**src/rtl/seq_stage_ctrl.sv**
```systemverilog
// One-hot stage sequencer for the 16-bit RISC core: stall hold, branch flush,
// memory wait, graceful halt, retire counter. Optional timeout: SEQ_STAGE_CTRL_TIMEOUT_EN.
module seq_stage_ctrl #(
    parameter int STAGES    = 6,
    parameter int MEM_STAGE = 5,
    parameter int CNT_W     = 16,
    parameter int TIMEOUT   = 15
) (
    input  logic              clk,
    input  logic              reset,
    input  logic              stall,
    input  logic              flush,
    input  logic              halt_req,
    input  logic              mem_ready,
    output logic [STAGES-1:0] en,
    output logic              mem_req,
    output logic [CNT_W-1:0]  retire_cnt,
    output logic              halted,
    output logic              err,
    output logic [1:0]        dbg_state
);

    if (STAGES < 2 || STAGES > 8 || MEM_STAGE < 0 || MEM_STAGE >= STAGES ||
        TIMEOUT < 1 || TIMEOUT > 255) begin : g_param_check
        $error("seq_stage_ctrl: parameter out of range");
    end

    typedef enum logic [1:0] {
        S_IDLE = 2'd0,
        S_RUN  = 2'd1,
        S_HALT = 2'd2,
        S_ERR  = 2'd3
    } state_t;

    localparam logic [STAGES-1:0] FETCH = {{(STAGES-1){1'b0}}, 1'b1};

    state_t            state;
    state_t            state_nx;
    logic [STAGES-1:0] en_nx;
    logic [CNT_W-1:0]  retire_nx;
    logic              halted_nx;

`ifdef SEQ_STAGE_CTRL_TIMEOUT_EN
    localparam logic [7:0] TO = TIMEOUT[7:0];
    logic [7:0] tcnt;
    logic [7:0] tcnt_nx;
    logic       err_r;
    logic       err_nx;
`endif

    // Handshake: mem_req is high while the memory stage is enabled in RUN and no
    // flush is abandoning it; the stage completes on an edge with mem_ready=1 and stall=0.
    assign mem_req   = en[MEM_STAGE] & (state == S_RUN) & ~flush;
    assign dbg_state = state;

    always_comb begin
        state_nx  = state;
        en_nx     = en;
        retire_nx = retire_cnt;
        halted_nx = halted;
`ifdef SEQ_STAGE_CTRL_TIMEOUT_EN
        tcnt_nx   = tcnt;
        err_nx    = err_r;
`endif
        case (state)
            S_IDLE: begin
                state_nx = S_RUN;
                en_nx    = FETCH;
            end
            S_RUN: begin
                if (flush) begin
                    en_nx = FETCH;
`ifdef SEQ_STAGE_CTRL_TIMEOUT_EN
                    tcnt_nx = 8'd0;
`endif
                end else if (stall) begin
                    en_nx = en;
                end else if (en[MEM_STAGE] && !mem_ready) begin
`ifdef SEQ_STAGE_CTRL_TIMEOUT_EN
                    tcnt_nx = tcnt + 8'd1;
                    if (tcnt + 8'd1 == TO) begin
                        state_nx = S_ERR;
                        en_nx    = '0;
                        err_nx   = 1'b1;
                    end
`endif
                end else begin
`ifdef SEQ_STAGE_CTRL_TIMEOUT_EN
                    tcnt_nx = 8'd0;
`endif
                    if (en[STAGES-1]) begin
                        // Instruction boundary: retire, then either restart or park.
                        retire_nx = retire_cnt + CNT_W'(1);
                        if (halt_req) begin
                            state_nx  = S_HALT;
                            en_nx     = '0;
                            halted_nx = 1'b1;
                        end else begin
                            en_nx = FETCH;
                        end
                    end else begin
                        en_nx = en << 1;
                    end
                end
            end
            S_HALT: begin
                if (!halt_req) begin
                    state_nx  = S_RUN;
                    en_nx     = FETCH;
                    halted_nx = 1'b0;
                end
            end
            S_ERR: begin
                en_nx = '0;
            end
            default: begin
                state_nx = S_IDLE;
                en_nx    = '0;
            end
        endcase
    end

    always_ff @(posedge clk or negedge reset) begin
        if (!reset) begin
            state      <= S_IDLE;
            en         <= '0;
            retire_cnt <= '0;
            halted     <= 1'b0;
        end else begin
            state      <= state_nx;
            en         <= en_nx;
            retire_cnt <= retire_nx;
            halted     <= halted_nx;
        end
    end

`ifdef SEQ_STAGE_CTRL_TIMEOUT_EN
    always_ff @(posedge clk or negedge reset) begin
        if (!reset) begin
            tcnt  <= 8'd0;
            err_r <= 1'b0;
        end else begin
            tcnt  <= tcnt_nx;
            err_r <= err_nx;
        end
    end

    assign err = err_r;
`else
    assign err = 1'b0;
`endif

endmodule

```
**config.mk**
```make
export PLATFORM = asap7
export DESIGN_NAME = seq_stage_ctrl
export DESIGN_NICKNAME = d
export VERILOG_FILES = /design/src/rtl/seq_stage_ctrl.sv
export SDC_FILE = /design/constraint.sdc
export NUM_CORES = 1
export LEC_CHECK = 0
export BUFFER_PORTS_ARGS = -buffer_cell BUFx4_ASAP7_75t_R
export CAP_MARGIN = 10
export CELL_PAD_IN_SITES_DETAIL_PLACEMENT = 1
export CELL_PAD_IN_SITES_GLOBAL_PLACEMENT = 2
export CORE_MARGIN = 0.5
export CORE_UTILIZATION = 28
export CORNER = TC
export CTS_BUF_LIST = BUFx8_ASAP7_75t_R
export CTS_CLUSTER_DIAMETER = 20
export DETAILED_ROUTE_END_ITERATION = 6
export PLACE_DENSITY = 0.68
export SLEW_MARGIN = 0
export SYNTH_ARGS = -nofsm -noshare
export SYNTH_HDL_FRONTEND = slang
export SYNTH_SLANG_ARGS = --single-unit
export TNS_END_PERCENT = 30
```
**constraint.sdc**
```tcl
# times in ps, capacitances in fF
create_clock -name clk -period 350 [get_ports clk]
set_input_delay 70 -clock clk [delete_from_list [all_inputs] [get_ports clk]]
set_output_delay 70 -clock clk [all_outputs]
set_load 1 [all_outputs]
```
**asap7_excerpts/config.mk**
```make
# Excerpt of asap7/config.mk
# A value set with ?= is a default, which the design's own settings replace.
export DONT_USE_CELLS          = *x1p*_ASAP7* *xp*_ASAP7*
export DONT_USE_CELLS          += SDF* ICG*
export PLACE_DENSITY ?= 0.60
export MIN_ROUTING_LAYER       ?= M2
export MIN_CLK_ROUTING_LAYER   ?= M4
export MAX_ROUTING_LAYER       ?= M7
```
**asap7_excerpts/tech.lef**
```lef
# Excerpt of asap7/lef/asap7_tech_1x_201209.lef
LAYER M1
  TYPE ROUTING ;
  DIRECTION VERTICAL ;
  PITCH 0.036 ;
  WIDTH 0.018 ;
END M1
LAYER M2
  TYPE ROUTING ;
  DIRECTION HORIZONTAL ;
  WIDTH 0.018 ;
  PITCH 0.045 0.036 ;
END M2
LAYER M3
  TYPE ROUTING ;
  DIRECTION VERTICAL ;
  PITCH 0.036 ;
  WIDTH 0.018 ;
END M3
LAYER M4
  TYPE ROUTING ;
  DIRECTION HORIZONTAL ;
  PITCH 0.048 ;
  WIDTH 0.024 ;
END M4
LAYER M5
  TYPE ROUTING ;
  DIRECTION VERTICAL ;
  PITCH 0.048 ;
  WIDTH 0.024 ;
END M5
LAYER M6
  TYPE ROUTING ;
  DIRECTION HORIZONTAL ;
  PITCH 0.064 ;
  WIDTH 0.032 ;
END M6
LAYER M7
  TYPE ROUTING ;
  DIRECTION VERTICAL ;
  PITCH 0.064 ;
  WIDTH 0.032 ;
  TYPE ROUTING ;
  DIRECTION VERTICAL ;
END M7
# Excerpt of asap7/lef/asap7sc7p5t_28_R_1x_220121a.lef
SITE asap7sc7p5t
  CLASS CORE ;
  SIZE 0.054 BY 0.270 ;
END asap7sc7p5t
```
**asap7_excerpts/setRC.tcl**
```tcl
# Excerpt of asap7/setRC.tcl
# Resistance in kohm and capacitance in fF, per um of wire. Final timing uses extracted values instead.
set_layer_rc -layer M2 -resistance 4.62311E-02 -capacitance 1.84542E-01
set_layer_rc -layer M3 -resistance 3.63251E-02 -capacitance 1.53955E-01
set_layer_rc -layer M4 -resistance 2.03083E-02 -capacitance 1.89434E-01
set_layer_rc -layer M5 -resistance 1.93005E-02 -capacitance 1.71593E-01
set_layer_rc -layer M6 -resistance 1.18619E-02 -capacitance 1.76146E-01
set_layer_rc -layer M7 -resistance 1.25311E-02 -capacitance 1.47030E-01
set_wire_rc -signal -resistance 3.23151E-02 -capacitance 1.73323E-01
set_wire_rc -clock -resistance 5.13971E-02 -capacitance 1.44549E-01
```
**asap7_excerpts/cells.lib**
```liberty
/* Excerpt of the cell library that the flow read, with its values unchanged. Cells: for some kinds
   of gate, the type with the most instances after synthesis of the first run. It also covers part
   of the worst setup path after synthesis of the first run. Delay tables are given for some arcs of
   that path, cut to the rows and columns near its slews and loads. The other tables are samples,
   cut to their first index points. All files have the units and conditions of the first. Everything
   else is left out. */
/* asap7/lib/NLDM/asap7sc7p5t_INVBUF_RVT_TT_nldm_220122.lib.gz */
library (asap7sc7p5t_INVBUF_RVT_TT_nldm_211120) {
  delay_model : table_lookup;
  capacitive_load_unit (1,ff);
  leakage_power_unit : "1pW";
  time_unit : "1ps";
  voltage_unit : "1V";
  input_threshold_pct_fall : 50;
  input_threshold_pct_rise : 50;
  nom_temperature : 25;
  nom_voltage : 0.7;
  output_threshold_pct_fall : 50;
  output_threshold_pct_rise : 50;
  slew_lower_threshold_pct_fall : 10;
  slew_lower_threshold_pct_rise : 10;
  slew_upper_threshold_pct_fall : 90;
  slew_upper_threshold_pct_rise : 90;
  operating_conditions (PVT_0P7V_25C) {
    process : 1;
    temperature : 25;
    voltage : 0.7;
  }
  lu_table_template (delay_template_7x7_x1) {
    variable_1 : input_net_transition;
    variable_2 : total_output_net_capacitance;
  }
  cell (BUFx6f_ASAP7_75t_R) {
    area : 0.1458;
    pin (Y) {
      direction : output;
      function : "A";
      timing () {
        related_pin : "A";
        timing_sense : positive_unate;
        timing_type : combinational;
        cell_fall (delay_template_7x7_x1) {
          index_1 ("10, 20");
          index_2 ("5.76, 11.52");
          values ( \
            "19.9362, 23.7036", \
            "23.4789, 27.2467" \
          );
        }
      }
    }
    pin (A) {
      direction : input;
      capacitance : 1.20287;
    }
  }
  cell (INVx1_ASAP7_75t_R) {
    area : 0.04374;
    leakage_power () {
      value : 51.1588;
    }
    pin (Y) {
      direction : output;
      function : "!A";
    }
    pin (A) {
      direction : input;
      capacitance : 0.619928;
    }
  }
  cell (INVx4_ASAP7_75t_R) {
    area : 0.08748;
    pin (Y) {
      direction : output;
      function : "!A";
      timing () {
        related_pin : "A";
        timing_sense : negative_unate;
        timing_type : combinational;
        cell_fall (delay_template_7x7_x1) {
          index_1 ("20, 40, 80");
          index_2 ("2.88, 5.76, 11.52");
          values ( \
            "9.68742, 13.0611, 18.2537", \
            "12.6876, 17.405, 24.3913", \
            "16.5167, 23.0462, 32.7445" \
          );
        }
      }
    }
    pin (A) {
      direction : input;
      capacitance : 2.33645;
    }
  }
}
/* asap7/lib/NLDM/asap7sc7p5t_OA_RVT_TT_nldm_211120.lib.gz */
library (asap7sc7p5t_OA_RVT_TT_nldm_211120) {
  cell (OAI21x1_ASAP7_75t_R) {
    area : 0.11664;
    leakage_power () {
      value : 140.085;
    }
    pin (Y) {
      direction : output;
      function : "(!A1 * !A2) + (!B)";
    }
    pin (A1) {
      direction : input;
      capacitance : 1.1124;
    }
    pin (A2) {
      direction : input;
      capacitance : 0.952497;
    }
    pin (B) {
      direction : input;
      capacitance : 1.25069;
    }
  }
}
/* asap7/lib/NLDM/asap7sc7p5t_SEQ_RVT_TT_nldm_220123.lib */
library (asap7sc7p5t_SEQ_RVT_TT_nldm_220123) {
  lu_table_template (delay_template_7x7) {
    variable_1 : input_net_transition;
    variable_2 : total_output_net_capacitance;
  }
  power_lut_template (passive_power_template_7x1) {
    variable_1 : input_transition_time;
  }
  cell (DFFASRHQNx1_ASAP7_75t_R) {
    area : 0.37908;
    leakage_power () {
      value : 288.555;
    }
    pin (QN) {
      direction : output;
      function : "IQN";
      timing () {
        related_pin : "CLK";
        timing_sense : non_unate;
        timing_type : rising_edge;
        cell_rise (delay_template_7x7) {
          index_1 ("5, 10, 20");
          index_2 ("1.44, 2.88, 5.76");
          values ( \
            "56.4726, 65.0016, 79.1087", \
            "58.1956, 66.7304, 80.8384", \
            "61.5683, 70.0939, 84.197" \
          );
        }
      }
    }
    pin (CLK) {
      direction : input;
      capacitance : 0.462899;
      internal_power () {
        when : "(!D * !RESETN * !SETN * !QN)";
        rise_power (passive_power_template_7x1) {
          index_1 ("5, 10, 20");
          values ( \
            "0.267014, 0.264108, 0.259228" \
          );
        }
      }
    }
    pin (D) {
      direction : input;
      capacitance : 0.561679;
    }
    pin (RESETN) {
      direction : input;
      capacitance : 0.73979;
    }
    pin (SETN) {
      direction : input;
      capacitance : 1.07945;
    }
    ff (IQN,IQNN) {
      clear : "!SETN";
      clocked_on : "CLK";
      next_state : "!D";
      preset : "!RESETN";
    }
  }
}
/* asap7/lib/NLDM/asap7sc7p5t_SIMPLE_RVT_TT_nldm_211120.lib.gz */
library (asap7sc7p5t_SIMPLE_RVT_TT_nldm_211120) {
  lu_table_template (delay_template_7x7_x1) {
    variable_1 : input_net_transition;
    variable_2 : total_output_net_capacitance;
  }
  cell (OR5x1_ASAP7_75t_R) {
    area : 0.11664;
    pin (Y) {
      direction : output;
      function : "(A) + (B) + (C) + (D) + (E)";
      timing () {
        related_pin : "C";
        timing_sense : positive_unate;
        timing_type : combinational;
        cell_fall (delay_template_7x7_x1) {
          index_1 ("10, 20, 40");
          index_2 ("0.72, 1.44");
          values ( \
            "44.1317, 48.6544", \
            "46.1618, 50.6988", \
            "50.0224, 54.5835" \
          );
        }
      }
    }
    pin (A) {
      direction : input;
      capacitance : 0.516661;
    }
    pin (B) {
      direction : input;
      capacitance : 0.469667;
    }
    pin (C) {
      direction : input;
      capacitance : 0.468006;
    }
    pin (D) {
      direction : input;
      capacitance : 0.468636;
    }
    pin (E) {
      direction : input;
      capacitance : 0.505944;
    }
  }
}
```
Yosys cells after proc, flatten, opt, wreduce, memory -nomap -nowiden. Cells that the tools add are included.

Register bits after elaboration: 25. Latch bits: 0. Memory bits (writable): 0. Bits in read-only memories: 0. Bits of input ports: 6. Output and inout bits: 27. Word-level logic and storage cells: 51. Memories kept: 0.

Add/subtract/negate cells: 1. Multiply operators: 0. Div/mod/pow operators: 0. Order comparisons: 0. Eq/ne operators: 11. Shifts and indexed selects: 0. Multiplexer cells: 21. Bitwise operators: 5. Reductions and logical operators: 9.

Operator list (number): $mux W6 (5); $pmux W6 S4 (1); $add A16 B1 Y16 const B (1); $reduce_and A7 Y1 (2); $mux W2 (6); $ne A2 B2 Y1 const B (6); $mux W1 (7); $ne A3 B3 Y1 const B (2); $pmux W2 S3 (1); $reduce_and A5 Y1 (1); $eq A2 B2 Y1 const B (2); $not A1 Y1 (3); $reduce_and A3 Y1 (1); $reduce_bool A3 Y1 (1); $and A1 B1 Y1 (2); $eq A2 B1 Y1 const B (1); $logic_not A2 Y1 (1); $pmux W1 S2 (1); $reduce_bool A2 Y1 (1); $logic_and A1 B1 Y1 (1); $logic_not A1 Y1 (1).

Depth between registers and ports, before layout. Gate-level depths: netlist of the first run.

Depth after elaboration: 6. Mapped depth: 7. Gate-level depth less buffers: 5.

Worst setup path before layout of the first run. OpenSTA, ideal clock, no wires.

Path kind: reg-to-reg. Start point: register state[1], in the netlist dbg_state[1]. End point: register retire_cnt[11]. Library setup time: 24.9 ps. Arrival time: 277.7 ps. Required time: 325.1 ps. Slack: 47.4 ps. Cell stages (with the launch flop): 7. Path buffers: 1. Period minus slack after synthesis: 302.6 ps. Cells stage by stage: DFFASRHQNx1 -> INVx4 -> OR5x1 -> OR5x1 -> BUFx6f -> OR5x1 -> XNOR2x1.

Word-level cells in the longest chain between the ends: 2.

RTL lines: start, declared (RTL line 37) `state_t state;`; start signal, assigned (RTL line 130) `state <= state_nx;`; $eq A2 B1 Y1 (RTL line 65) `case (state)`; $reduce_and A5 Y1 (no source line); end signal, assigned (RTL line 132) `retire_cnt <= retire_nx;`; end, declared (RTL line 17) `output logic [CNT_W-1:0] retire_cnt,`.

No other way between the ends. A chain may end at the register's enable or synchronous reset.

Final worst setup path of the first run. Same ends and word-level chain as after synthesis.

Use of the excerpt's cells after synthesis of the first run.
Instances and area: INVx1 (number 30, total area 1.312 um2); DFFASRHQNx1 (number 25, total area 9.477 um2); OAI21x1 (number 9, total area 1.050 um2); OR5x1 (number 5, total area 0.583 um2); BUFx6f (number 1, total area 0.146 um2); INVx4 (number 1, total area 0.087 um2); types not in the excerpt (15) (number 54, total area 5.701 um2); total (number 125, total area 18.356 um2).

Cell delays on the worst setup path before layout of the first run. OpenSTA, ideal clock, no wires.

Path kind: reg-to-reg. Clock arrival at the launching flip-flop: 0.0 ps.

Arcs: DFFASRHQNx1 (pins CLK to QN, edge in and out rise to rise, input slew 0.0 ps, load capacitance 4.55 fF, arc delay 71.4 ps, output arrival 71.4 ps); INVx4 (pins A to Y, edge in and out rise to fall, input slew 53.2 ps, load capacitance 3.98 fF, arc delay 16.0 ps, output arrival 87.4 ps); OR5x1 (pins B to Y, edge in and out fall to fall, input slew 18.0 ps, load capacitance 2.09 fF, arc delay 50.8 ps, output arrival 138.3 ps); OR5x1 (pins C to Y, edge in and out fall to fall, input slew 26.2 ps, load capacitance 1.20 fF, arc delay 50.4 ps, output arrival 188.7 ps); BUFx6f (pins A to Y, edge in and out fall to fall, input slew 19.8 ps, load capacitance 5.99 fF, arc delay 23.6 ps, output arrival 212.2 ps); OR5x1 (pins E to Y, edge in and out fall to fall, input slew 11.6 ps, load capacitance 1.52 fF, arc delay 51.7 ps, output arrival 264.0 ps); XNOR2x1 (pins B to Y, edge in and out fall to rise, input slew 22.5 ps, load capacitance 0.56 fF, arc delay 13.7 ps, output arrival 277.7 ps).

Arrival time: 277.7 ps. Required time: 325.1 ps. Slack: 47.4 ps.

==> results of run 1 <==
==> kinds of logic (layout without fill, tap and decap cells) <==
kind of cell	after synthesis	after routing	share of synthesized area
compound gates	20	20	0.1136
buf+inv	35	68	0.09611
simple gates	31	31	0.1612
other cells	2	26	0.004766
xor+xnor	12	12	0.1080
flops	25	25	0.5163
==> power breakdown <==
group          total, mW  internal (mW)  switching [mW]
sequential        0.0617         0.0593         0.00239
clock             0.0571         0.0301          0.0271
combinational     0.0162        0.00803         0.00816
total              0.135         0.0974          0.0376
==> layer usage <==
layer  vias up  GRT usage  wire (um)
M7           -          0          0
M5           0    0.02306         13
M6           0          0          0
M1         480          -          -
M4          18    0.01596         21
M3          50     0.1126        163
M2         720     0.1213        140
==> cells in the final DEF, fill, tap and decap left out <==
| cell | count |
|---|---|
| INVx1 | 30 |
| OAI21x1 | 9 |
| DFFASRHQNx1 | 25 |
| OA21x2 | 3 |
| INVx2 | 1 |
| XNOR2x1 | 4 |
| TIEHIx1 | 25 |
| INVx4 | 1 |
| XNOR2x2 | 8 |
| BUFx8 | 3 |
| AO32x1 | 1 |
| TIELOx1 | 1 |
| AND2x2 | 4 |
| AO21x1 | 7 |
| BUFx4 | 31 |
| BUFx3 | 2 |
| OR4x1 | 5 |
| OR2x2 | 2 |
| OR3x1 | 9 |
| AND5x1 | 1 |
| OR5x1 | 5 |
| AND3x1 | 1 |
| NAND2x1 | 4 |
==> worst max-delay path, stage by stage (launching register included) <==
cell	delay [ps]
DFFASRHQNx1	70
INVx4	15
OR5x1	54
OR5x1	77
OR5x1	60
XNOR2x1	15
==> layout make-up <==
| cell class | count | area (um^2) |
|---|---|---|
| fillers | 398 | 38.35 |
| flip-flops and latches | 25 | 9.477 |
| multi-input cells | 63 | 7.028 |
| repair buffers | 33 | 3.339 |
| well taps | 58 | 1.691 |
| inverters | 31 | 1.400 |
| tie cells | 26 | 1.137 |
| clock buffers | 3 | 0.5249 |
| clock inverters | 1 | 0.05832 |
==> cells in the mapped netlist (all sizes together) <==
master and instances:
TIEHI 1, AND2 4, NAND2 4, AO32 1
BUF 4, AND3 1, OR4 5, OR2 2
OR3 9, OA21 3, INV 31, DFFASRHQN 25
XNOR2 12, TIELO 1, OR5 5, AO21 7
AND5 1, OAI21 9
==> worst max-delay path by stage <==
stage,startpoint,end,slack [ps],depth (start not counted)
after floorplan,dbg_state[1],retire_cnt[11],47,6
after global placement,mem_ready,retire_cnt[11],21,6
after detailed placement,mem_ready,retire_cnt[11],15,6
after CTS,dbg_state[1],retire_cnt[11],40,5
after global routing,dbg_state[1],retire_cnt[11],33,5
final,dbg_state[1],retire_cnt[11],37,5
==> registers in the layout, summed over array words and instances (netlist names) <==
name,count
retire_cnt,16
en,6
dbg_state,2
halted,1
==> out/metrics.json, run 1 <==
{
  "period_minus_slack": {"value": 312.7, "unit": "ps"},
  "io_buffer_count": {"value": 31},
  "ant_nets": {"value": 0},
  "final_slew_violations": {"value": 0},
  "post-place-ws": {"value": 15.03, "unit": "ps"},
  "h-tree-depth": {"value": 1},
  "routed-via-count": {"value": 1268},
  "final_core_utilization": {"value": 0.3913},
  "synth_cells": {"value": 125},
  "power_density": {"value": 5477, "unit": "nW/um^2"},
  "avgRoutedWirePerCell": {"value": 1.413, "unit": "um"},
  "design.portCount": {"value": 33},
  "hold_ws": {"value": 30.89, "unit": "ps"},
  "number_of_cells_on_the_worst_reg_to_reg_path": {"value": 5},
  "highest_attainable_clock_frequency": {"value": 3.198, "unit": "GHz"},
  "clkLatencyLatePin": {"value": 47, "unit": "ps"},
  "post_layout_nonfiller_instances": {"value": 240},
  "path_clk_slew": {"value": 18, "unit": "ps"},
  "layout-drive-gt1-share": {"value": 0.3022},
  "beginning_of_the_worst_register_to_register_path": {"value": "dbg_state[1]"},
  "synth_seq_cells": {"value": 25},
  "dp_cells": {"value": 236},
  "worst-r2r-setup-slack": {"value": 37, "unit": "ps"},
  "syn_area_per_cell": {"value": 0.1468, "unit": "um^2"},
  "die_height": {"value": 9.096, "unit": "um"},
  "track_usage": {"value": 0.05592},
  "grt_pass1_wl": {"value": 563, "unit": "um"},
  "place_hpwl": {"value": 265.3, "unit": "um"},
  "dieArea": {"value": 82.74, "unit": "um^2"},
  "yosys_warnings": {"value": 1},
  "routed_wire_length": {"value": 339, "unit": "um"},
  "cts_hold_buffers": {"value": 0},
  "layout-area-overhead-vs-synth": {"value": 34.31, "unit": "%"},
  "timing.final.ws_setup": {"value": 37.30, "unit": "ps"},
  "via_per_inst": {"value": 5.283},
  "status": {"value": "finished clean"},
  "fp.coreArea": {"value": 63.00, "unit": "um^2"},
  "relSlewSlack": {"value": 0.7710},
  "drt-pass1-iter-count": {"value": 2},
  "cts_setup_buffers": {"value": 0},
  "drt_drc": {"value": 0},
  "path_max_fanout": {"value": 9},
  "cts_num_sinks": {"value": 25},
  "max-clock-path-buffers": {"value": 2},
  "nets": {"value": 189},
  "grt_max_degree": {"value": 26},
  "timing_hold_violations_final": {"value": 0},
  "worst_setup_path_type": {"value": "reg2reg"},
  "postPlaceCellArea": {"value": 24.07, "unit": "um^2"},
  "max_cap_violations": {"value": 0},
  "rsz_0062_raised_after_global_routing": {"value": "no"},
  "cellLeakagePower": {"value": 19.91, "unit": "nW"},
  "final.setup_skew": {"value": 2.365, "unit": "ps"},
  "design_area": {"value": 24.65, "unit": "um^2"},
  "synth_top_cell_area_share": {"value": 0.5163},
  "crit_required": {"value": 378, "unit": "ps"},
  "number_of_global_route_vias_before_repair": {"value": 1248},
  "numCtsBuffers": {"value": 3},
  "globalRouteOverflowTotal": {"value": 0},
  "antenna_cells": {"value": 0},
  "max-vdd-ir-drop": {"value": 1.621, "unit": "mV"},
  "finalSetupViolations": {"value": 0},
  "synth_cell_type_count": {"value": 21},
  "hp-class": {"value": "in2async"},
  "crit_path_start_kind": {"value": "register"},
  "crit-reg2reg-capture": {"value": "retire_cnt[11]"},
  "p_total": {"value": 0.1350, "unit": "mW"},
  "clockRootBuffer": {"value": "BUFx8"},
  "detailedRoute.firstIterationViolations": {"value": 22},
  "floorplan.rows": {"value": 29},
  "mappedNetlistArea": {"value": 18.36, "unit": "um^2"},
  "worst_ep_arrival_time": {"value": 341, "unit": "ps"},
  "timing_worst_slew_pin_value": {"value": 73.28, "unit": "ps"},
  "cts_resized": {"value": 0},
  "chipWidth": {"value": 9.096, "unit": "um"},
  "synth_top_area_cell": {"value": "DFFASRHQNx1"},
  "setup-tns-final": {"value": 0, "unit": "ps"},
  "endpoint_kind": {"value": "register"},
  "tritoncts": {"value": "built"},
  "synth.area.top_cells": {"value": "DFFASRHQNx1 52%, INVx1 7.1%, XNOR2x2 7.0%"},
  "routabilityCongestion": {"value": 0.5372},
  "starting_density_of_the_core": {"value": 0.2914},
  "synth-seq-area-share": {"value": 0.5163},
  "post-route-period-util": {"value": 0.8934}
}
(Power assumes the default switching activity.)
==> run 2: changes to the inputs <==
--- a/config.mk
+++ b/config.mk
@@ -5,7 +5,6 @@
 export SDC_FILE = /design/constraint.sdc
 export NUM_CORES = 1
 export LEC_CHECK = 0
-export BUFFER_PORTS_ARGS = -buffer_cell BUFx4_ASAP7_75t_R
 export CAP_MARGIN = 10
 export CELL_PAD_IN_SITES_DETAIL_PLACEMENT = 1
 export CELL_PAD_IN_SITES_GLOBAL_PLACEMENT = 2
@@ -14,8 +13,10 @@
 export CORNER = TC
 export CTS_BUF_LIST = BUFx8_ASAP7_75t_R
 export CTS_CLUSTER_DIAMETER = 20
+export CTS_CLUSTER_SIZE = 12
 export DETAILED_ROUTE_END_ITERATION = 6
-export PLACE_DENSITY = 0.68
+export DONT_BUFFER_PORTS = 1
+export PLACE_DENSITY = 0.61
 export SLEW_MARGIN = 0
 export SYNTH_ARGS = -nofsm -noshare
 export SYNTH_HDL_FRONTEND = slang
==> run 2 against run 1 <==
Compared with the run above: register-to-register slack got worse by 9 ps; worst setup slack got worse by 8.9 ps; final area decreased by 13%; clock skew increased by 0.42 ps; critical path depth unchanged; non-clock buffer count decreased by 31; sequential share of layout area increased by 5.7 points; utilization decreased by 5.1 points; total power decreased by 5.4%; first-iteration DRC count increased by 50%; global-route usage decreased by 0.40 points; via count decreased by 12%; critical path type unchanged; highest routed layer unchanged.
==> out/metrics.json, run 2 (synthesis gave the netlist of run 1 again) <==
{
  "status": {"value": "finished clean"},
  "layout-drive-gt1-share": {"value": 0.1523, "change": "-0.1499"},
  "globalRouteOverflowTotal": {"value": 0, "change": "unchanged"},
  "rsz_0062_raised_after_global_routing": {"value": "no"},
  "mostFrequentLayoutCell": {"value": "INVx1"},
  "final.setup_skew": {"value": 2.780, "unit": "ps", "change": "+0.4154 ps"},
  "power_density": {"value": 5955, "unit": "nW/um^2", "change": "+8.7%"},
  "max-vdd-ir-drop": {"value": 1.560, "unit": "mV", "change": "-3.8%"},
  "max_cap_violations": {"value": 0, "change": "unchanged"},
  "timing_worst_slew_pin_value": {"value": 115.8, "unit": "ps", "change": "+42.49 ps"},
  "worst_setup_path_type": {"value": "reg2reg"},
  "clockRootBuffer": {"value": "BUFx8"},
  "io_buffer_count": {"value": 0, "change": "-100%"},
  "routed_wire_length": {"value": 313, "unit": "um", "change": "-7.7%"},
  "grt-busiest-layer": {"value": "M2"},
  "min-delay-start": {"value": "halt_req"},
  "cts_setup_buffers": {"value": 0, "change": "unchanged"},
  "timing_hold_violations_final": {"value": 0, "change": "unchanged"},
  "cts_resized": {"value": 0, "change": "unchanged"},
  "dieArea": {"value": 82.74, "unit": "um^2", "change": "unchanged"},
  "clkLatencyLatePin": {"value": 46, "unit": "ps", "change": "about the same"},
  "layout-area-overhead-vs-synth": {"value": 16.92, "unit": "%"},
  "path_clk_slew": {"value": 18, "unit": "ps", "change": "about the same"},
  "setup-tns-final": {"value": 0, "unit": "ps", "change": "unchanged"},
  "worst_ep_arrival_time": {"value": 349, "unit": "ps", "change": "+8 ps"},
  "routed-via-count": {"value": 1121, "change": "-12%"},
  "nets": {"value": 158, "change": "-16%"},
  "p_total": {"value": 0.1278, "unit": "mW", "change": "-5.4%"},
  "grtUsagem3": {"value": 0.1007, "change": "-0.01189"},
  "crit_path_start_kind": {"value": "register"},
  "largest_register_ffs": {"value": 16, "change": "unchanged"},
  "crit_required": {"value": 377, "unit": "ps", "change": "about the same"},
  "h-tree-depth": {"value": 1, "change": "unchanged"},
  "drt-pass1-iter-count": {"value": 2, "change": "unchanged"},
  "grt_max_degree": {"value": 26, "change": "unchanged"},
  "die_height": {"value": 9.096, "unit": "um", "change": "unchanged"},
  "numCtsBuffers": {"value": 3, "change": "unchanged"},
  "avgRoutedWirePerCell": {"value": 1.498, "unit": "um", "change": "+6.0%"},
  "detailedRoute.firstIterationViolations": {"value": 33, "change": "+50%"},
  "track_usage": {"value": 0.05192, "change": "-0.003996"},
  "post-route-period-util": {"value": 0.9190, "change": "+0.02552"},
  "worstSetupStartpoint": {"value": "dbg_state[1]"},
  "antenna_cells": {"value": 0, "change": "unchanged"},
  "cts_num_sinks": {"value": 25, "change": "unchanged"},
  "beginning_of_the_worst_register_to_register_path": {"value": "dbg_state[1]"},
  "cellLeakagePower": {"value": 13.86, "unit": "nW", "change": "-30%"},
  "cts_hold_buffers": {"value": 1, "change": "+1"},
  "final_cell_mix": {"value": "31 x INVx1, 25 x DFFASRHQNx1, 25 x TIEHIx1"},
  "drt_drc": {"value": 0, "change": "unchanged"},
  "ant_nets": {"value": 0, "change": "unchanged"},
  "period_minus_slack": {"value": 321.6, "unit": "ps", "change": "+8.932 ps"},
  "max-clock-path-buffers": {"value": 2, "change": "unchanged"},
  "final_slew_violations": {"value": 0, "change": "unchanged"},
  "place_hpwl": {"value": 246.8, "unit": "um", "change": "-7.0%"},
  "globalRoutem4Util": {"value": 0.01699, "change": "+0.001030"},
  "path_max_fanout": {"value": 9, "change": "unchanged"},
  "number_of_global_route_vias_before_repair": {"value": 1147, "change": "-8.1%"},
  "fp.coreArea": {"value": 63.00, "unit": "um^2", "change": "unchanged"},
  "globalRoutem2Util": {"value": 0.1126, "change": "-0.008761"},
  "chipWidth": {"value": 9.096, "unit": "um", "change": "unchanged"},
  "highest_attainable_clock_frequency": {"value": 3.109, "unit": "GHz", "change": "-2.8%"},
  "grt_pass1_wl": {"value": 528, "unit": "um", "change": "-6.2%"},
  "design.portCount": {"value": 33, "change": "unchanged"},
  "tritoncts": {"value": "built"},
  "finalSetupViolations": {"value": 0, "change": "unchanged"},
  "routabilityCongestion": {"value": 0.5181, "change": "-3.6%"},
  "starting_density_of_the_core": {"value": 0.2914, "change": "unchanged"},
  "via_per_inst": {"value": 5.364, "change": "+1.5%"},
  "largest_register": {"value": "retire_cnt"},
  "relSlewSlack": {"value": 0.6382, "change": "-0.1328"},
  "floorplan.rows": {"value": 29, "change": "unchanged"},
  "endpoint_kind": {"value": "register"},
  "hp-class": {"value": "in2reg"}
}
-- run 2: critical path, cell delays in order, from the launching register on --
cell and delay, ps:
DFFASRHQNx1 80, INVx4 18, OR5x1 54, OR5x1 76, OR5x1 59, XNOR2x1 14
-- run 2: cell type report --
type	count	area, um^2
Fill cell	357	41.54
Multi-Input combinational cell	63	7.028
Sequential cell	25	9.477
Clock inverter	1	0.04374
Tie cell	26	1.137
Tap cell	58	1.691
Inverter	31	1.400
Clock buffer	3	0.5249
Timing Repair Buffer	2	0.1604
-- run 2: routing by layer --
metal / vias up / wire (um) / part of all wire
M1: 417 / - / -
M2: 620 / 119 / 0.38
M4: 19 / 27 / 0.086
M5: 0 / 19 / 0.061
M7: - / 0 / 0
M3: 65 / 147 / 0.47
M6: 0 / 0 / 0
-- run 2: final timing paths --
path                                   to  slack (ps)  depth (start not counted)
setup / recovery           retire_cnt[15]          28                          5
hold / removal               dbg_state[1]          26                          1
setup reg to reg           retire_cnt[15]          28                          5
hold reg to reg                     en[1]          58                          1
max in group asynchronous  retire_cnt[13]         284                          1
min in group asynchronous   retire_cnt[0]          36                          1
-- run 2: metrics by stage --
stage	hold slack [ps]	instance area, um^2	instances	util	worst slack (ps)
finish	26.25	21.46	209	0.3407	28.37
global route	26.72	21.46	209	0.3407	20.08
CTS	26.58	21.46	209	0.3407	29.73
detailed placement	49.14	20.82	204	0.3305	25.77
global placement	49.20	20.82	204	0.3305	31.43
floorplan	48.84	19.41	149	-	47.40
-- run 2: power breakdown --
part           total (mW)  switching, mW  internal (mW)
sequential         0.0617        0.00238         0.0593
clock              0.0554         0.0255         0.0299
combinational      0.0107        0.00697        0.00370
total               0.128         0.0349         0.0929
==> run 3: changes to the inputs <==
--- a/config.mk
+++ b/config.mk
@@ -9,15 +9,16 @@
 export CELL_PAD_IN_SITES_DETAIL_PLACEMENT = 1
 export CELL_PAD_IN_SITES_GLOBAL_PLACEMENT = 2
 export CORE_MARGIN = 0.5
-export CORE_UTILIZATION = 28
+export CORE_UTILIZATION = 42
 export CORNER = TC
 export CTS_BUF_LIST = BUFx8_ASAP7_75t_R
 export CTS_CLUSTER_DIAMETER = 20
 export CTS_CLUSTER_SIZE = 12
 export DETAILED_ROUTE_END_ITERATION = 6
 export DONT_BUFFER_PORTS = 1
-export PLACE_DENSITY = 0.61
-export SLEW_MARGIN = 0
+export PLACE_DENSITY = 0.84
+export REMOVE_ABC_BUFFERS = 1
+export SLEW_MARGIN = 20
 export SYNTH_ARGS = -nofsm -noshare
 export SYNTH_HDL_FRONTEND = slang
 export SYNTH_SLANG_ARGS = --single-unit
==> run 3 against run 2 <==
Compared with the run above: worst setup slack got worse by 1.0 ps; sequential share of layout area is 0.58 points higher; clock-buffer cell count did not move; highest routed layer unchanged; final cell count fell by 4.8%; critical path depth is the same; critical path type unchanged.
==> out/metrics.json, run 3 (synthesis gave the netlist of run 1 again) <==
{
  "nets": {"value": 158, "change": "unchanged"},
  "post-route-period-util": {"value": 0.9218, "change": "+0.002858"},
  "clkPwrFrac": {"value": 0.439, "change": "+0.006"},
  "timing.final.ws_setup": {"value": 27.37, "unit": "ps", "change": "-1.000 ps"},
  "detailedRoute.firstIterationViolations": {"value": 29, "change": "-12%"},
  "cellLeakagePower": {"value": 13.89, "unit": "nW", "change": "+0.18%"},
  "layout.filler_cells": {"value": 286, "change": "-20%"},
  "hold_ws": {"value": 28.02, "unit": "ps", "change": "+1.774 ps"},
  "place_hpwl": {"value": 231.9, "unit": "um", "change": "-6.0%"},
  "power_density": {"value": 6087, "unit": "nW/um^2", "change": "+2.2%"},
  "final_cell_mix": {"value": "30 x INVx1, 25 x DFFASRHQNx1, 25 x TIEHIx1"},
  "via_per_inst": {"value": 5.608, "change": "+4.6%"},
  "worst_ep_arrival_time": {"value": 351, "unit": "ps", "change": "+2 ps"},
  "floorplan.rows": {"value": 24, "change": "-17%"},
  "dieArea": {"value": 57.91, "unit": "um^2", "change": "-30%"},
  "crit_path_start_kind": {"value": "register"},
  "endpoint_kind": {"value": "register"},
  "path_delay_family": {"value": "simple AND/OR/NAND/NOR gates"},
  "post-place-ws": {"value": 26.30, "unit": "ps", "change": "+0.5311 ps"},
  "number_of_cells_on_the_worst_reg_to_reg_path": {"value": 5, "change": "unchanged"},
  "grt_pass1_wl": {"value": 503, "unit": "um", "change": "-4.7%"},
  "power_switching_share": {"value": 0.2779, "change": "+0.004975"},
  "critical_path.slowest_cell": {"value": "DFFASRHQNx1"},
  "relSlewSlack": {"value": 0.6591, "change": "+0.02087"},
  "layout-drive-gt1-share": {"value": 0.1589, "change": "+0.006623"},
  "pwr-share-comb": {"value": 0.083, "change": "about the same"},
  "path_max_fanout": {"value": 9, "change": "unchanged"},
  "number_of_global_route_vias_before_repair": {"value": 1181, "change": "+3.0%"},
  "clockRootBuffer": {"value": "BUFx8"},
  "numCtsBuffers": {"value": 3, "change": "unchanged"},
  "min-delay-start": {"value": "halt_req"},
  "cts_num_sinks": {"value": 25, "change": "unchanged"},
  "design_area": {"value": 21.18, "unit": "um^2", "change": "-1.3%"},
  "layout.area.seq": {"value": 9.477, "unit": "um^2", "change": "unchanged"},
  "max-vdd-ir-drop": {"value": 1.483, "unit": "mV", "change": "-4.9%"},
  "max-clock-path-buffers": {"value": 2, "change": "unchanged"},
  "routed_wire_length": {"value": 294, "unit": "um", "change": "-6.1%"},
  "avgRoutedWirePerCell": {"value": 1.477, "unit": "um", "change": "-1.4%"},
  "h-tree-depth": {"value": 1, "change": "unchanged"},
  "globalRouteOverflowTotal": {"value": 0, "change": "unchanged"},
  "rsz_0062_raised_after_global_routing": {"value": "no"},
  "starting_density_of_the_core": {"value": 0.4335, "change": "+0.1422"},
  "drt_drc": {"value": 0, "change": "unchanged"},
  "final_core_utilization": {"value": 0.5003, "change": "+0.1597"},
  "timing.critical_path.slowest_cell_delay": {"value": 80, "unit": "ps", "change": "about the same"},
  "status": {"value": "finished clean"},
  "beginning_of_the_worst_register_to_register_path": {"value": "dbg_state[1]"},
  "grt_max_degree": {"value": 26, "change": "unchanged"},
  "highest_attainable_clock_frequency": {"value": 3.100, "unit": "GHz", "change": "-0.31%"},
  "design.portCount": {"value": 33, "change": "unchanged"},
  "path_clk_slew": {"value": 17, "unit": "ps", "change": "about the same"},
  "postPlaceCellArea": {"value": 20.53, "unit": "um^2", "change": "-1.4%"},
  "seqPwrFrac": {"value": 0.479, "change": "-0.004"},
  "switching_power": {"value": 0.03584, "unit": "mW", "change": "+2.7%"},
  "worst-r2r-setup-slack": {"value": 27, "unit": "ps", "change": "about the same"},
  "most_frequent_cp_cell": {"value": "OR5x1"},
  "largest_register": {"value": "retire_cnt"},
  "timing.critical_path.to": {"value": "retire_cnt[15]"},
  "crit-reg2reg-capture": {"value": "retire_cnt[15]"},
  "setup-tns-final": {"value": 0, "unit": "ps", "change": "unchanged"},
  "finalSetupViolations": {"value": 0, "change": "unchanged"},
  "worstPathBufferInverterCount": {"value": 1, "change": "unchanged"},
  "routabilityCongestion": {"value": 0.4953, "change": "-4.4%"},
  "clkLatencyLatePin": {"value": 46, "unit": "ps", "change": "about the same"},
  "ant_nets": {"value": 0, "change": "unchanged"},
  "final.setup_skew": {"value": 1.817, "unit": "ps", "change": "-0.9635 ps"},
  "layout-area-overhead-vs-synth": {"value": 15.41, "unit": "%"},
  "routed-via-count": {"value": 1116, "change": "-0.45%"},
  "io_buffer_count": {"value": 0, "change": "unchanged"},
  "power.internal": {"value": 0.09310, "unit": "mW", "change": "+0.20%"},
  "largest_register_ffs": {"value": 16, "change": "unchanged"},
  "crit_cells": {"value": 5, "change": "unchanged"},
  "hp-class": {"value": "in2reg"},
  "die_height": {"value": 7.610, "unit": "um", "change": "-16%"},
  "crit_required": {"value": 378, "unit": "ps", "change": "about the same"},
  "drt-pass1-iter-count": {"value": 2, "change": "unchanged"},
  "chipWidth": {"value": 7.610, "unit": "um", "change": "-16%"},
  "worst_setup_path_type": {"value": "reg2reg"},
  "worstSetupStartpoint": {"value": "dbg_state[1]"},
  "max_cap_violations": {"value": 0, "change": "unchanged"},
  "timing_hold_violations_final": {"value": 0, "change": "unchanged"},
  "timing_worst_slew_pin_value": {"value": 109.1, "unit": "ps", "change": "-6.679 ps"},
  "tritoncts": {"value": "built"},
  "track_usage": {"value": 0.06907, "change": "+0.01715"},
  "path_cells": {"value": "INVx4 > OR5x1 > OR5x1 > OR5x1 > XNOR2x1"},
  "mostFrequentLayoutCell": {"value": "INVx1"},
  "final_slew_violations": {"value": 0, "change": "unchanged"},
  "antenna_cells": {"value": 0, "change": "unchanged"},
  "cts_setup_buffers": {"value": 0, "change": "unchanged"},
  "period_minus_slack": {"value": 322.6, "unit": "ps", "change": "+1.000 ps"},
  "fp.coreArea": {"value": 42.34, "unit": "um^2", "change": "-33%"},
  "multiInputGateArea": {"value": 7.028, "unit": "um^2", "change": "unchanged"}
}
## run 3: changes by cell type in the layout (fill, tap and decap cells not counted)
cell / delta
INVx1: -1
INVx2: +1
## run 3: area by class of cell
class | count | share of cell area
Timing Repair Buffer | 2 | 0.007571
Multi-Input combinational cell | 63 | 0.3317
Tie cell | 26 | 0.05368
Clock inverter | 1 | 0.002753
Clock buffer | 3 | 0.02478
Inverter | 31 | 0.06607
Tap cell | 48 | 0.06607
Sequential cell | 25 | 0.4474
## run 3: per-stage QoR
stage / cells / power (mW)
after global routing: 199 / 0.1336
after global placement: 194 / 0.07196
after CTS: 199 / 0.1303
after detailed placement: 194 / 0.07213
final: 199 / 0.1290
after floorplan: 145 / 0.07124
## run 3: timing repair
action,CTS,global route
hold buffers,1,0
resized for setup,0,0
hold endpoints to repair,25,0
## run 3: layer usage
metal / track usage / wire length [um] / share of wire / vias to the layer above
M7: 0 / 0 / 0 / -
M6: 0 / 0 / 0 / 0
M5: 0.02872 / 16 / 0.054 / 0
M4: 0.02232 / 19 / 0.065 / 26
M3: 0.1478 / 155 / 0.53 / 54
M2: 0.1382 / 103 / 0.35 / 617
M1: - / - / - / 419
## run 3: how the worst min path moves through the flow
| stage | end | slack, ps | cells past startpoint |
|---|---|---|---|
| finish | dbg_state[1] | 28 | 1 |
| global route | dbg_state[1] | 27 | 1 |
| CTS | dbg_state[1] | 27 | 1 |
| detailed placement | retire_cnt[13] | 49 | 0 |
| global placement | retire_cnt[13] | 49 | 0 |
| floorplan | dbg_state[0] | 49 | 0 |
## run 3: power by group through the flow
stage	sequential, mW	combinational, mW	clock (mW)
after floorplan	0.0629	0.00836	0
after global placement	0.0632	0.00876	0
after detailed placement	0.0632	0.00888	0
after CTS	0.0617	0.0107	0.0579
after global routing	0.0619	0.0115	0.0603
final	0.0617	0.0106	0.0566
